[src/rtl/median_frame_ctrl.sv]
// median_frame_ctrl
//   Frame sequencer for the 3x3 median core. A start pulse clears the core,
//   streams the (WIDTH+1)x(HEIGHT+1) extended frame (last column and last row
//   replicated from the frame edge) out of a synchronous-read source buffer,
//   and writes the WIDTH*HEIGHT core results to a destination buffer.
// Ports:
//   clk, rst          clock, synchronous active-high reset
//   start, hold       frame request (IDLE only), read-issue pause
//   busy, done, err   status: not-IDLE, end-of-frame pulse, sticky error
//   src_*             source buffer read port (data one cycle after strobe)
//   core_*            median core reset, input stream, result stream
//   dst_*             destination buffer write port
module median_frame_ctrl #(
  parameter int WIDTH      = 430,
  parameter int HEIGHT     = 554,
  parameter int ADDR_W     = 18,
  parameter int CLR_CYCLES = 2,
  parameter int DRAIN_MAX  = 4096
) (
  input  logic              clk,
  input  logic              rst,
  input  logic              start,
  input  logic              hold,
  output logic              busy,
  output logic              done,
  output logic              err,
  output logic              src_rd_en,
  output logic [ADDR_W-1:0] src_addr,
  input  logic [7:0]        src_rd_data,
  output logic              core_rst_n,
  output logic              core_in_valid,
  output logic [7:0]        core_pixel_in,
  input  logic              core_out_valid,
  input  logic [7:0]        core_pixel_out,
  input  logic [31:0]       core_out_x,
  input  logic [31:0]       core_out_y,
  output logic              dst_wr_en,
  output logic [ADDR_W-1:0] dst_addr,
  output logic [7:0]        dst_wr_data
);

  localparam int XW = $clog2(WIDTH + 1) + 1;
  localparam int YW = $clog2(HEIGHT + 1) + 1;
  localparam int CW = $clog2(CLR_CYCLES + 1) + 1;
  localparam int IW = $clog2(DRAIN_MAX + 1) + 1;
  localparam int OW = ADDR_W + 1;

  localparam logic [XW-1:0]     X_LAST    = XW'(WIDTH);
  localparam logic [XW-1:0]     X_EDGE    = XW'(WIDTH - 1);
  localparam logic [YW-1:0]     Y_LAST    = YW'(HEIGHT);
  localparam logic [YW-1:0]     Y_EDGE    = YW'(HEIGHT - 1);
  localparam logic [CW-1:0]     CLR_LAST  = CW'(CLR_CYCLES - 1);
  localparam logic [IW-1:0]     IDLE_MAX  = IW'(DRAIN_MAX);
  localparam logic [OW-1:0]     OUT_TOTAL = OW'(WIDTH * HEIGHT);
  localparam logic [ADDR_W-1:0] ROW_BACK  = ADDR_W'(WIDTH - 1);
  localparam logic [31:0]       EXP_X_END = 32'(WIDTH - 1);

  typedef enum logic [2:0] {
    S_IDLE  = 3'd0,
    S_CLR   = 3'd1,
    S_FEED  = 3'd2,
    S_DRAIN = 3'd3,
    S_DONE  = 3'd4
  } state_e;

  state_e            state_q, state_d;
  logic [CW-1:0]     clr_cnt_q, clr_cnt_d;
  logic [XW-1:0]     ex_q, ex_d;
  logic [YW-1:0]     ey_q, ey_d;
  logic [ADDR_W-1:0] src_addr_q, src_addr_d;
  logic [IW-1:0]     idle_q, idle_d;
  logic [OW-1:0]     out_cnt_q, out_cnt_d;
  logic [31:0]       exp_x_q, exp_x_d, exp_y_q, exp_y_d;
  logic              err_q, err_d, busy_q, busy_d, done_q, done_d;
  logic              core_rst_n_q, core_rst_n_d, core_in_valid_q, core_in_valid_d;
  logic              dst_wr_en_q, dst_wr_en_d;
  logic [ADDR_W-1:0] dst_addr_q, dst_addr_d;
  logic [7:0]        dst_wr_data_q, dst_wr_data_d;

  logic              rd_fire_s, feed_last_s, res_live_s, res_late_s;
  logic              out_full_s, drain_timeout_s;
  logic [IW-1:0]     idle_inc_s;
  logic [31:0]       lin_addr_s;

  // The read strobe follows hold within the same cycle so a paused cycle never issues a read.
  assign rd_fire_s       = (state_q == S_FEED) && !hold;
  assign feed_last_s     = (ex_q == X_LAST) && (ey_q == Y_LAST);
  assign res_live_s      = core_out_valid && ((state_q == S_FEED) || (state_q == S_DRAIN));
  assign out_full_s      = (out_cnt_q == OUT_TOTAL);
  // Results arriving after a complete frame are stray: flag them, never write them.
  assign res_late_s      = core_out_valid && ((state_q == S_DONE) || (state_q == S_IDLE)) && out_full_s;
  assign idle_inc_s      = idle_q + IW'(1);
  assign drain_timeout_s = (state_q == S_DRAIN) && !core_out_valid && (idle_inc_s == IDLE_MAX);
  assign lin_addr_s      = (core_out_y * 32'(WIDTH)) + core_out_x;

  // State register.
  always_ff @(posedge clk) begin
    if (rst) state_q <= S_IDLE;
    else     state_q <= state_d;
  end

  // Next-state decode.
  always_comb begin
    state_d = state_q;
    case (state_q)
      S_IDLE:  if (start) state_d = S_CLR; else state_d = S_IDLE;
      S_CLR:   if (clr_cnt_q == CLR_LAST) state_d = S_FEED; else state_d = S_CLR;
      S_FEED:  if (rd_fire_s && feed_last_s) state_d = S_DRAIN; else state_d = S_FEED;
      S_DRAIN: begin
        if (out_full_s)           state_d = S_DONE;
        else if (drain_timeout_s) state_d = S_DONE;
        else                      state_d = S_DRAIN;
      end
      S_DONE:  state_d = S_IDLE;
      default: state_d = S_IDLE;
    endcase
  end

  // Output and datapath next values: status, read walk, result write-back, error tracking.
  always_comb begin
    clr_cnt_d       = (state_q == S_CLR) ? (clr_cnt_q + CW'(1)) : CW'(0);
    ex_d            = ex_q;
    ey_d            = ey_q;
    src_addr_d      = src_addr_q;
    idle_d          = idle_q;
    out_cnt_d       = out_cnt_q;
    exp_x_d         = exp_x_q;
    exp_y_d         = exp_y_q;
    err_d           = err_q;
    busy_d          = (state_d != S_IDLE);
    done_d          = (state_d == S_DONE);
    core_rst_n_d    = (state_d != S_CLR);
    core_in_valid_d = rd_fire_s;
    dst_wr_en_d     = 1'b0;
    dst_addr_d      = dst_addr_q;
    dst_wr_data_d   = dst_wr_data_q;

    // Walk the extended frame. The address is tracked incrementally: it stalls
    // on the replicated column and steps back one row for the replicated row.
    if (rd_fire_s) begin
      if (ex_q != X_LAST) begin
        ex_d = ex_q + XW'(1);
        if (ex_q != X_EDGE) src_addr_d = src_addr_q + ADDR_W'(1);
        else                src_addr_d = src_addr_q;
      end else begin
        ex_d = XW'(0);
        if (ey_q == Y_LAST) begin
          ey_d       = YW'(0);
          src_addr_d = ADDR_W'(0);
        end else begin
          ey_d = ey_q + YW'(1);
          if (ey_q == Y_EDGE) src_addr_d = src_addr_q - ROW_BACK;
          else                src_addr_d = src_addr_q + ADDR_W'(1);
        end
      end
    end else begin
      ex_d = ex_q;
    end

    if (res_live_s) begin
      dst_wr_en_d   = 1'b1;
      dst_addr_d    = lin_addr_s[ADDR_W-1:0];
      dst_wr_data_d = core_pixel_out;
      out_cnt_d     = out_cnt_q + OW'(1);
      if ((core_out_x != exp_x_q) || (core_out_y != exp_y_q)) err_d = 1'b1;
      else                                                     err_d = err_q;
      if (exp_x_q == EXP_X_END) begin
        exp_x_d = 32'd0;
        exp_y_d = exp_y_q + 32'd1;
      end else begin
        exp_x_d = exp_x_q + 32'd1;
      end
    end else if (res_late_s) begin
      err_d = 1'b1;
    end else begin
      err_d = err_q;
    end

    if (state_q == S_DRAIN) begin
      idle_d = core_out_valid ? IW'(0) : idle_inc_s;
      if (!out_full_s && drain_timeout_s) err_d = 1'b1;
    end else begin
      idle_d = idle_q;
    end

    // An accepted start wins over a stray result in the same cycle.
    if ((state_q == S_IDLE) && start) begin
      ex_d       = XW'(0);
      ey_d       = YW'(0);
      src_addr_d = ADDR_W'(0);
      idle_d     = IW'(0);
      out_cnt_d  = OW'(0);
      exp_x_d    = 32'd0;
      exp_y_d    = 32'd0;
      err_d      = 1'b0;
    end else begin
      out_cnt_d = out_cnt_d;
    end
  end

  // Datapath and output registers.
  always_ff @(posedge clk) begin
    if (rst) begin
      clr_cnt_q       <= CW'(0);
      ex_q            <= XW'(0);
      ey_q            <= YW'(0);
      src_addr_q      <= ADDR_W'(0);
      idle_q          <= IW'(0);
      out_cnt_q       <= OW'(0);
      exp_x_q         <= 32'd0;
      exp_y_q         <= 32'd0;
      err_q           <= 1'b0;
      busy_q          <= 1'b0;
      done_q          <= 1'b0;
      core_rst_n_q    <= 1'b1;
      core_in_valid_q <= 1'b0;
      dst_wr_en_q     <= 1'b0;
      dst_addr_q      <= ADDR_W'(0);
      dst_wr_data_q   <= 8'd0;
    end else begin
      clr_cnt_q       <= clr_cnt_d;
      ex_q            <= ex_d;
      ey_q            <= ey_d;
      src_addr_q      <= src_addr_d;
      idle_q          <= idle_d;
      out_cnt_q       <= out_cnt_d;
      exp_x_q         <= exp_x_d;
      exp_y_q         <= exp_y_d;
      err_q           <= err_d;
      busy_q          <= busy_d;
      done_q          <= done_d;
      core_rst_n_q    <= core_rst_n_d;
      core_in_valid_q <= core_in_valid_d;
      dst_wr_en_q     <= dst_wr_en_d;
      dst_addr_q      <= dst_addr_d;
      dst_wr_data_q   <= dst_wr_data_d;
    end
  end

  assign busy          = busy_q;
  assign done          = done_q;
  assign err           = err_q;
  assign src_rd_en     = rd_fire_s;
  assign src_addr      = src_addr_q;
  assign core_rst_n    = core_rst_n_q;
  assign core_in_valid = core_in_valid_q;
  // Buffer data lands one cycle after the strobe and is forwarded straight to the core.
  assign core_pixel_in = core_in_valid_q ? src_rd_data : 8'd0;
  assign dst_wr_en     = dst_wr_en_q;
  assign dst_addr      = dst_addr_q;
  assign dst_wr_data   = dst_wr_data_q;

endmodule

[config.mk]
export PLATFORM = ihp-sg13g2
export DESIGN_NAME = median_frame_ctrl
export DESIGN_NICKNAME = d
export VERILOG_FILES = /design/src/rtl/median_frame_ctrl.sv
export SDC_FILE = /design/constraint.sdc
export NUM_CORES = 1
export LEC_CHECK = 0
export ABC_AREA = 0
export BUFFER_PORTS_ARGS = -buffer_cell sg13g2_buf_2
export CAP_MARGIN = 10
export CORE_UTILIZATION = 60
export CTS_BUF_LIST = sg13g2_buf_8
export CTS_CLUSTER_SIZE = 7
export DETAILED_ROUTE_END_ITERATION = 8
export GPL_TIMING_DRIVEN = 0
export PLACE_DENSITY = 0.87
export SYNTH_ARGS = -nofsm -noshare
export SYNTH_HDL_FRONTEND = slang
export SYNTH_SLANG_ARGS = --single-unit
[constraint.sdc]
create_clock -name clk -period 11 [get_ports clk]
set_clock_uncertainty 0.15 [all_clocks]
set_input_delay 3.3 -clock clk [delete_from_list [all_inputs] [get_ports clk]]
set_output_delay 3.3 -clock clk [all_outputs]
set_load 0.03 [all_outputs]
* Word-level counts from Yosys, hierarchy flattened
Cells that the tools add are included.
W data, S select, Z words.
** Word-level totals
- Flip-flop bits (word level) :: 174
- Input bits :: 85
** Operators by class
- $add $sub $neg :: 10
- Multiply operators :: 1
- Equality and inequality tests :: 18
- Multiplexer cells :: 21
- Bitwise operators :: 2
- Reductions and logical operators :: 23
** Operators with widths (count)
- $mux W18 :: 4
- $add A32 B1 Y32 const B :: 2
- $ne A32 B32 Y1 :: 2
- $eq A32 B9 Y1 const B :: 1
- $mul A32 B8 Y17 const B :: 1
- $mux W32 :: 1
- $eq A11 B10 Y1 const B :: 2
- $ne A10 B9 Y1 const B :: 2
- $add A19 B1 Y19 const B :: 1
- $eq A19 B18 Y1 const B :: 1
- $add A18 B1 Y18 const B :: 1
- $add A18 B18 Y18 :: 1
- $sub A18 B9 Y18 const B :: 1
- $add A14 B1 Y14 const B :: 1
- $eq A14 B13 Y1 const B :: 1
- $mux W14 :: 1
- $pmux W3 S4 :: 1
- $add A11 B1 Y11 const B :: 1
- $mux W11 :: 1
- $add A10 B1 Y10 const B :: 1
- $eq A10 B9 Y1 const B :: 1
- $logic_and A1 B1 Y1 :: 10
- $mux W10 :: 1
- $mux W1 :: 8
- other kinds (16) :: 28

* Depth between registers and ports, before layout
Gate-level depths: netlist (run 1).
- Depth after elaboration :: 8
- Depth in mapped cells :: 28
- Mapped depth without buffers :: 20

* Least setup slack after synthesis (run 1)
Ideal clock, no wire load.
- Path kind :: input to output
- Start point :: input hold
- End point :: output src_rd_en
- Arrival :: 3.626 ns
- Required time :: 7.550 ns
- Path slack :: 3.924 ns
- Cell stages on the path :: 3
- Buffers on the path :: 1
- Cell sequence :: nor2_1 > and2_1 > buf_1
** On the way
- Word-level cells in the longest chain between the ends :: 2
** RTL lines
- start: declaration :: RTL line 23 : input logic hold,
- $logic_not A1 Y1 :: RTL line 86 : assign rd_fire_s = (state_q == S_FEED) && !hold;
- $logic_and A1 B1 Y1 :: RTL line 86
- end: declaration :: RTL line 27 : output logic src_rd_en,
No other way between the ends.

* Final worst setup path (run 1)
Same ends and word-level chain as after synthesis.

==> qor.csv, run 1 <==
stage;metric;value;unit
global_route;global-route wire length before repair;78400;um
cts;H-tree depth;5;
floorplan;die height;234;um
global_route;vias in the first global route;11700;
floorplan;die width;234;um
global_route;Metal2 usage;31.5;%
cts;CTS sink cnt;173;
cts;clk slew on worst S/H paths;0.03;ns
synthesis;cell count after synthesis;1675;
power;Pwr Total;1.90;mW
critical_path;slowest CP cell;buf_2;
floorplan;# Taps;0;
critical_path;Req. time, crit path;7.55;ns
cts;root buffer cell;buf_8;
critical_path;CP Buf/Inv Count;3;
global_route;total grt overflow;0;
critical_path;Crit Path Category;input port to primary output;
synthesis;flops & latches, synth;173;
sta;FMAX;0.138;GHz
critical_path;cell family with most CP delay;buffers and inverters;
critical_path;Reg-to-Reg End;exp_y_q[31]$_SDFFE_PP0P_;
critical_path;Critical R2R Launch;exp_x_q[7]$_SDFFE_PP0P_;
routing;Detailed Route Iter0 Violations;893;
cts;Skew-Pair Late Insertion Delay;0.31;ns
routing;routed vias;12000;
global_route;grt Metal4 use;0.654;%
critical_path;Worst setup EP type;primary output;
cells_and_area;share of post-route cells with drive strength above 1;12.6;%
floorplan;CORE AREA;39000;um2
hold_path;worst min path class;register to register;
cts;CTS tree;built;
global_route;largest net degree at the start of global routing;17;
cells_and_area;fill count;1851;
run_status;status;complete, but fails checks;
critical_path;Critical Path, Cell by Cell;buf_2, nor2_1, and2_1, buf_1, buf_2;
synthesis;count leader, synth;xnor2_1;
routing;WL final;49700;um
synthesis;sequential fraction of the synthesis area;35.8;%
floorplan;cell row count;52;
critical_path;WP data arrival;3.82;ns
synthesis;most used flip-flop cell after synthesis;dfrbpq_1;
sta;final setup vio count;0;
routing;drt first pass iters;5;
global_route;GRT Total Usage;12.1;%
critical_path;R2R depth;23;
sta;Worst-Margin Slew;0.428;ns
power;VDD IR-drop max;1340;uV
sta;Max Slew Vio Count;0;
power;Power Density;68.8;nW/um2
synthesis;synth cell count leaders;xnor2_1, nor2_1, dfrbpq_1;
cts;post-CTS setup buffers;0;
power;Leak;866;nW
cells_and_area;register area;8480;um2
critical_path;R2R Setup Slk;7.25;ns
critical_path;CP startpoint kind;input port;
routing;Final ANT Viol Nets;0;
cts;total CTS buffers;49;
floorplan;initial core utilization;60.7;%
global_route;gr busiest metal;Metal2;
synthesis;Warnings, synthesis;1;
synthesis;Synth area leader;dfrbpq_1;
place;Final Wtd Congestion;0.523;
sta;max-fanout violation count;1;
cts;PostCTS Resize Cnt;0;
run_status;violated checks;max-fanout violations;
place;dpl hpwl;39600;um
synthesis;top post-synthesis cells by area;dfrbpq_1, xnor2_1, nor2_1, nand2_1, xor2_1;
routing;vias per inst;5.77;
cells_and_area;post-route cell area;27600;um2
floorplan;I/O pins;144;
cells_and_area;Syn-to-layout area delta;16.7;%
hold_path;hold-critical path endpoint;dst_wr_data[6]$_SDFFE_PP0P_;
critical_path;CP max FO;8;
synthesis;Syn Std Cell Area;23600;um2
synthesis;top-area cell type share of the netlist area;35.8;%
sta;Fin. Hold Viols;0;
place;port bufs;118;
cells_and_area;ant diodes;0;
sta;RSZ-0062 raised after global routing;no;
sta;Worst slew margin;82.9;%
critical_path;Crit path top cell by count;buf_2;
global_route;GR Layer Usage Metal3;17.6;%
cells_and_area;area of the multi-input gates;13100;um2
hold_path;hold path startpoint;dst_wr_data[6]$_SDFFE_PP0P_;
sta;fin crit period;7.27;ns
cts;clock tree buffer depth;3;
synthesis;count of cell types in the netlist;40;
place;DP Area;26400;um2
synthesis;Avg Synthesized Cell Area;14.1;um2
cts;cts hold-fix bufs;0;
cells_and_area;NumNets Final;2157;
critical_path;crit-path max cell delay;0.17;ns
routing;Residual DRC;0;
routing;wire per inst;23.8;um
sta;fin crit share;66.1;%
hold_path;hold path depth;2;
floorplan;die area;54500;um2
flow_run;maxcap violations;0;
sta;total negative slack;0;ns
global_route;initial antenna violation count;0;
==> where the power goes <==
group          switching [mW]  internal, mW  total (mW)
logic                   0.294         0.223       0.517
registers             0.00140         0.857       0.859
clock network           0.193         0.330       0.523
total                   0.489          1.41        1.90
==> placed cells by master (no fill, tap or decap), types with 61 or more instances in the layout <==
| master | instances |
|---|---|
| a21oi_1 | 74 |
| tiehi | 173 |
| o21ai_1 | 79 |
| dfrbpq_1 | 173 |
| buf_2 | 165 |
| inv_1 | 70 |
| nand2_1 | 155 |
| xor2_1 | 75 |
| buf_1 | 177 |
| xnor2_1 | 245 |
| buf_8 | 61 |
| nor2_1 | 242 |
==> kinds of logic after synthesis <==
group	synth area share [%]
buffers and inverters	8.68
flip-flops	35.8
other	0.0307
XOR/XNOR	19.6
multiplexers	0.921
AND/OR/NAND/NOR	25.7
AO/OA/AOI/OAI	9.17
==> metrics by stage <==
step | util (%) | instances | setup slack (ns) | hold WS, ns
floorplan | - | 1847 | 3.92 | 0.125
global placement | 66.6 | 1965 | 3.74 | 0.133
detailed placement | 67.7 | 2021 | 3.73 | 0.139
CTS | 70.8 | 2083 | 3.73 | 0.148
global route | 70.8 | 2083 | 3.70 | 0.163
finish | 70.8 | 2083 | 3.73 | 0.147
==> flip-flops by register name, indices dropped and copies added, names as in the netlist <==
| name | cells |
|---|---|
| exp_y_q | 32 |
| out_cnt_q | 19 |
| err | 1 |
| src_addr | 18 |
| ey_q | 11 |
| clr_cnt_q | 3 |
| dst_wr_en | 1 |
| exp_x_q | 32 |
| busy | 1 |
| idle_q | 14 |
| ex_q | 10 |
| state_q | 3 |
| core_in_valid | 1 |
| dst_wr_data | 8 |
| core_rst_n | 1 |
| dst_addr | 18 |
==> worst max-delay path by stage <==
stage | startpoint | endpoint | slack [ns] | depth (start not counted)
after floorplan | hold | src_rd_en | 3.92 | 3
after global placement | hold | src_rd_en | 3.74 | 5
after detailed placement | hold | src_rd_en | 3.73 | 5
after CTS | hold | src_rd_en | 3.73 | 5
after global routing | hold | src_rd_en | 3.70 | 5
final | hold | src_rd_en | 3.73 | 5
==> worst min-delay path: stages, from the launching register on <==
cell,delay [ns]
dfrbpq_1,0.18
nand2_1,0.03
a21oi_1,0.05
==> cell type report <==
class | instances | area share (%)
Tie cell | 173 | 4.55
Buffer | 188 | 6.28
Clock buffer | 49 | 4.19
Timing Repair Buffer | 174 | 5.35
Multi-Input combinational cell | 1255 | 47.5
Inverter | 58 | 1.15
Clock inverter | 13 | 0.256
Sequential cell | 173 | 30.7
==> per-layer routing <==
metal   part of all wire (%)  wire length (um)  vias to the layer above
Metal4                   6.3              3140                       14
Metal3                    41             20400                      539
Metal1                     -                 -                     6178
Metal2                    52             26000                     5296
Metal5                  0.25               124                        -
Power figures use the tool's default switching activity.
==> run 2, diff against run 1 <==
--- a/config.mk
+++ b/config.mk
@@ -5,15 +5,15 @@
 export SDC_FILE = /design/constraint.sdc
 export NUM_CORES = 1
 export LEC_CHECK = 0
-export ABC_AREA = 0
+export ABC_AREA = 1
 export BUFFER_PORTS_ARGS = -buffer_cell sg13g2_buf_2
 export CAP_MARGIN = 10
-export CORE_UTILIZATION = 60
+export CORE_UTILIZATION = 55
 export CTS_BUF_LIST = sg13g2_buf_8
 export CTS_CLUSTER_SIZE = 7
 export DETAILED_ROUTE_END_ITERATION = 8
 export GPL_TIMING_DRIVEN = 0
-export PLACE_DENSITY = 0.87
+export PLACE_DENSITY = 0.85
 export SYNTH_ARGS = -nofsm -noshare
 export SYNTH_HDL_FRONTEND = slang
 export SYNTH_SLANG_ARGS = --single-unit
==> constraint.sdc (replaced) <==
create_clock -name clk -period 6.6 [get_ports clk]
set_clock_uncertainty 0.15 [all_clocks]
set_input_delay 1.98 -clock clk [delete_from_list [all_inputs] [get_ports clk]]
set_output_delay 1.98 -clock clk [all_outputs]
set_load 0.03 [all_outputs]
==> qor.csv, run 2 <==
stage;metric;value;unit
run_status;status;complete, but fails checks;
run_status;violated checks;max-fanout violations;
cells_and_area;Regs by FF count;exp_x_q (32), exp_y_q (32), out_cnt_q (19);
cts;root buffer cell;buf_8;
synthesis;top post-synthesis cells by area;dfrbpq_1, nand2_1, xnor2_1, inv_1, nor2_1;
cells_and_area;area of the multi-input gates;10900;um2
power;Power Density;123;nW/um2
place;Final Wtd Congestion;0.528;
cells_and_area;register area;8480;um2
place;port bufs;133;
routing;vias per inst;5.62;
critical_path;CP max FO;8;
cts;clock tree buffer depth;3;
global_route;largest net degree at the start of global routing;17;
place;placed instance count;1973;
cells_and_area;NumNets Final;2109;
cts;CTS tree;built;
synthesis;cell count after synthesis;1637;
cts;CTS sink cnt;173;
synthesis;Avg Synthesized Cell Area;13.1;um2
synthesis;Syn Std Cell Area;21400;um2
synthesis;Warnings, synthesis;1;
critical_path;Crit Path Category;input port to register;
routing;WL final;46300;um
routing;Residual DRC;0;
place;DP Area;24000;um2
floorplan;die area;53900;um2
sta;final setup vio count;0;
cts;clk slew on worst S/H paths;0.03;ns
critical_path;Worst setup EP type;register;
place;dpl hpwl;38400;um
sta;Fin. Hold Viols;0;
cts;cts hold-fix bufs;0;
routing;Final ANT Viol Nets;0;
floorplan;die height;232;um
critical_path;WP data arrival;5.05;ns
sta;Worst-Margin Slew;0.458;ns
power;VDD IR-drop max;4020;uV
routing;routed vias;11400;
routing;drt first pass iters;5;
cells_and_area;ant diodes;0;
cts;post-CTS setup buffers;0;
floorplan;# Taps;0;
cells_and_area;post-route cell area;25300;um2
sta;Worst slew margin;81.7;%
cts;PostCTS Resize Cnt;0;
cells_and_area;commonest non-fill, non-tap cells in the layout;inv_1, nand2_1, nor2_1, dfrbpq_1, tiehi;
cells_and_area;share of post-route cells with drive strength above 1;12.5;%
routing;Detailed Route Iter0 Violations;903;
global_route;initial antenna violation count;0;
cts;Skew-Pair Late Insertion Delay;0.31;ns
sta;fin crit period;5.01;ns
floorplan;initial core utilization;56.3;%
critical_path;Req. time, crit path;6.64;ns
global_route;vias in the first global route;11400;
synthesis;synth cell count leaders;inv_1, nand2_1, nor2_1;
power;Leak;905;nW
global_route;global-route wire length before repair;72900;um
flow_run;maxcap violations;0;
floorplan;I/O pins;144;
critical_path;Crit path top cell by count;nand2_1;
synthesis;sequential fraction of the synthesis area;39.7;%
critical_path;CP startpoint kind;input port;
synthesis;flops & latches, synth;173;
routing;wire per inst;22.8;um
sta;RSZ-0062 raised after global routing;no;
sta;FMAX;0.199;GHz
critical_path;crit-path max cell delay;0.19;ns
synthesis;Synth area leader;dfrbpq_1;
sta;total negative slack;0;ns
floorplan;CORE AREA;37900;um2
cells_and_area;Layout Cells excl Fill;2035;
synthesis;count of cell types in the netlist;34;
global_route;total grt overflow;0;
cts;total CTS buffers;49;
sta;max-fanout violation count;1;
floorplan;cell row count;51;
critical_path;slowest CP cell;buf_1;
synthesis;top-area cell type share of the netlist area;39.7;%
synthesis;most used flip-flop cell after synthesis;dfrbpq_1;
floorplan;die width;232;um
sta;fin crit share;76.0;%
cts;H-tree depth;5;
cells_and_area;most common cell after layout, fill and taps aside;inv_1;
cells_and_area;fill count;1985;
sta;Worst Hold Margin;0.154;ns
hold_path;worst min path class;register to register;
sta;Max Slew Vio Count;0;
synthesis;count leader, synth;inv_1;
global_route;GRT Total Usage;11.4;%
cells_and_area;Syn-to-layout area delta;18.3;%
==> run 2: cell count changes after synthesis, sizes merged, moves of 18 or more <==
cell    before  now
a221oi      23    3
inv         58  266
nor2       250  205
buf        188   54
xnor2      245  104
and2        47   11
nor3        33  129
a22oi       18   36
nand2      158  238
==> run 2: critical path: cells and delay by family <==
family	cells	cell delay [ns]
and+or+nand+nor	25	1.91
xor gates and xnor gates	2	0.27
buffers and inverters	4	0.45
AOI/OAI and AO/OA	3	0.42
==> run 2: final cells by class <==
type / count / area share, %
clock buffers: 49 / 4.57
plain buffers: 54 / 2.13
repair buffers: 164 / 5.66
multi-input cells: 1143 / 43.0
clock inverters: 13 / 0.280
flip-flops and latches: 173 / 33.5
inverters: 266 / 5.83
tie cells: 173 / 4.97
==> run 2: path summary, 6_finish.rpt <==
kind,from,to,slack [ns],cells after the start
worst max-delay path,core_out_y[4],dst_addr[17]$_SDFFE_PP0P_,1.59,34
worst min-delay path,ey_q[10]$_SDFFE_PP0P_,ey_q[10]$_SDFFE_PP0P_,0.15,1
worst max register to register,state_q[1]$_SDFF_PP0_,exp_y_q[28]$_SDFFE_PP0P_,2.98,33
worst min register to register,ey_q[10]$_SDFFE_PP0P_,ey_q[10]$_SDFFE_PP0P_,0.15,1
==> run 2: per-stage QoR <==
step / total power [mW] / setup slack (ns) / util [%]
final: 3.11 / 1.59 / 66.6
after global placement: 2.21 / 1.50 / 62.8
after global routing: 3.25 / 1.15 / 66.6
after CTS: 3.11 / 1.65 / 66.6
after detailed placement: 2.25 / 1.33 / 63.4
after floorplan: 2.08 / 1.96 / -
==> run 2: kinds of logic (layout without fill, tap and decap cells) <==
logic type,Yosys count,after routing,synth area share [%]
xor gates and xnor gates,162,162,11.0
AOI/OAI and AO/OA,218,218,9.72
other,1,173,0.0340
DFF,173,173,39.7
and+or+nand+nor,763,763,30.2
buffers and inverters,320,546,9.42
==> run 2: where the power goes <==
group | switching [mW] | internal (mW)
clock network | 0.318 | 0.549
registers | 0.00248 | 1.43
logic | 0.472 | 0.342
total | 0.793 | 2.32
==> run 2: metal layers <==
layer   vias up  GRT usage (%)  routed length [um]
Metal1     6010              -                   -
Metal2     4979           28.1               23600
Metal3      427           17.8               20000
Metal4       12          0.750                2630
Metal5        -              0                  72
==> run 3, diff against run 2 <==
--- a/config.mk
+++ b/config.mk
@@ -5,15 +5,15 @@
 export SDC_FILE = /design/constraint.sdc
 export NUM_CORES = 1
 export LEC_CHECK = 0
-export ABC_AREA = 1
+export ABC_AREA = 0
 export BUFFER_PORTS_ARGS = -buffer_cell sg13g2_buf_2
 export CAP_MARGIN = 10
-export CORE_UTILIZATION = 55
+export CORE_UTILIZATION = 60
 export CTS_BUF_LIST = sg13g2_buf_8
 export CTS_CLUSTER_SIZE = 7
 export DETAILED_ROUTE_END_ITERATION = 8
 export GPL_TIMING_DRIVEN = 0
-export PLACE_DENSITY = 0.85
+export PLACE_DENSITY = 0.87
 export SYNTH_ARGS = -nofsm -noshare
 export SYNTH_HDL_FRONTEND = slang
 export SYNTH_SLANG_ARGS = --single-unit
==> constraint.sdc (replaced) <==
create_clock -name clk -period 4.74 [get_ports clk]
set_clock_uncertainty 0.15 [all_clocks]
set_input_delay 1.422 -clock clk [delete_from_list [all_inputs] [get_ports clk]]
set_output_delay 1.422 -clock clk [all_outputs]
set_load 0.03 [all_outputs]
==> qor.csv, run 3 (same netlist as run 1, synthesis figures left out) <==
stage;metric;value;unit
run_status;status;complete, but fails checks;
run_status;violated checks;max-fanout violations;
sta;fin crit share;99.0;%
place;DP Area;26400;um2
sta;Worst-Margin Slew;0.422;ns
cells_and_area;Layout Cells excl Fill;2103;
cts;clock tree buffer depth;3;
routing;Detailed Route Iter0 Violations;1000;
global_route;GRT Total Usage;12.1;%
cts;root buffer cell;buf_8;
place;Final Wtd Congestion;0.523;
cells_and_area;commonest non-fill, non-tap cells in the layout;xnor2_1, nor2_1, buf_2, buf_1;
routing;Final ANT Viol Nets;0;
sta;FMAX;0.213;GHz
global_route;GR Layer Usage Metal3;17.6;%
cells_and_area;most common cell after layout, fill and taps aside;xnor2_1;
cts;CTS tree;built;
global_route;initial antenna violation count;0;
critical_path;Worst setup EP type;register;
routing;wire per inst;23.8;um
cells_and_area;post-route cell area;27800;um2
cts;cts hold-fix bufs;0;
power;Power Density;161;nW/um2
critical_path;CP startpoint kind;input port;
global_route;grt Metal4 use;0.694;%
cts;Skew-Pair Late Insertion Delay;0.31;ns
cells_and_area;Regs by FF count;exp_x_q (32), exp_y_q (32), out_cnt_q (19);
global_route;largest net degree at the start of global routing;17;
floorplan;I/O pins;144;
global_route;vias in the first global route;11700;
cells_and_area;share of post-route cells with drive strength above 1;13.6;%
routing;Metal3 routed WL;20500;um
routing;wire length on Metal2;26200;um
cells_and_area;NumNets Final;2177;
floorplan;CORE AREA;39000;um2
power;VDD IR-drop max;3130;uV
routing;Residual DRC;0;
place;port bufs;118;
cells_and_area;Syn-to-layout area delta;17.6;%
critical_path;slowest CP cell;nor4_2;
critical_path;Crit Path Category;input port to register;
place;placed instance count;2021;
flow_run;maxcap violations;0;
global_route;gr busiest metal;Metal2;
floorplan;cell row count;52;
floorplan;die width;234;um
cts;total CTS buffers;49;
cts;H-tree depth;5;
global_route;Metal2 usage;31.6;%
sta;Max Slew Vio Count;0;
cts;clk slew on worst S/H paths;0.03;ns
routing;drt first pass iters;5;
cells_and_area;ant diodes;0;
floorplan;# Taps;0;
hold_path;worst min path class;register to register;
floorplan;die area;54500;um2
floorplan;initial core utilization;60.7;%
critical_path;Crit path top cell by count;buf_2;
critical_path;Req. time, crit path;4.77;ns
global_route;global-route wire length before repair;78500;um
routing;vias per inst;5.74;
cts;CTS sink cnt;173;
sta;max-fanout violation count;1;
place;dpl hpwl;39600;um
routing;routed vias;12100;
critical_path;CP max FO;8;
routing;Metal4 wire length;3220;um
sta;final setup vio count;0;
critical_path;WP data arrival;4.72;ns
sta;Fin. Hold Viols;0;
routing;WL final;50000;um
floorplan;die height;234;um
power;Leak;857;nW
sta;fin crit period;4.69;ns
critical_path;crit-path max cell delay;0.18;ns
sta;Worst slew margin;83.2;%
global_route;total grt overflow;0;
## run 3: changes by cell type in the layout (fill, tap and decap cells not counted), moves of 59 or more
cell / previous run / this run
buf_1: 64 / 178
xnor2_1: 104 / 245
nor2_1: 182 / 241
nand2_1: 219 / 155
inv_1: 275 / 69
nor3_1: 128 / 28
## run 3: worst paths after layout
check,start,to,slack (ns),cells past startpoint
worst max-delay path,core_out_y[0],dst_addr[15]$_SDFFE_PP0P_,0.05,29
worst min-delay path,dst_wr_data[6]$_SDFFE_PP0P_,dst_wr_data[6]$_SDFFE_PP0P_,0.15,2
worst max register to register,exp_x_q[7]$_SDFFE_PP0P_,exp_y_q[31]$_SDFFE_PP0P_,1.04,23
worst min register to register,dst_wr_data[6]$_SDFFE_PP0P_,dst_wr_data[6]$_SDFFE_PP0P_,0.15,2
## run 3: what timing repair did
action	in CTS	in global routing
gates resized for setup	4	18
pin swaps	4	19
setup endpoints to repair	3	4
setup buffers	3	18
## run 3: final cells by class
type | count | area (um2)
repair buffers | 195 | 1670
clock buffers | 49 | 1160
multi-input cells | 1255 | 13100
inverters | 58 | 319
plain buffers | 187 | 1730
tie cells | 173 | 1260
flip-flops and latches | 173 | 8480
clock inverters | 13 | 70.8
fillers | 1832 | 11100
## run 3: metrics by stage
stage | setup WS, ns | util (%) | hold WS, ns | power [mW] | TNS, ns
final | 0.0460 | 71.4 | 0.147 | 4.47 | 0
after global routing | -0.0542 | 71.4 | 0.163 | 4.67 | -0.131
after CTS | 0.000544 | 70.9 | 0.148 | 4.42 | 0
after detailed placement | -0.534 | 67.7 | 0.139 | 3.19 | -1.71
after global placement | 0.0835 | 66.6 | 0.133 | 3.14 | 0
after floorplan | 0.426 | - | 0.125 | 2.96 | 0
## run 3: worst max-delay path: cells and delay by family
family	cells	cell delay, ns
buffers and inverters	11	1.20
and+or+nand+nor	10	1.18
AOI/OAI and AO/OA	6	0.71
muxes	1	0.14
xor gates and xnor gates	1	0.09
## run 3: routing by layer
metal / part of all wire, % / up-vias
Metal5: 0.22 / -
Metal4: 6.4 / 12
Metal3: 41 / 532
Metal2: 52 / 5316
Metal1: - / 6215
## run 3: where the power goes
group | switching, mW | internal [mW]
registers | 0.00331 | 1.99
logic | 0.707 | 0.560
clock network | 0.448 | 0.765
total | 1.16 | 3.31
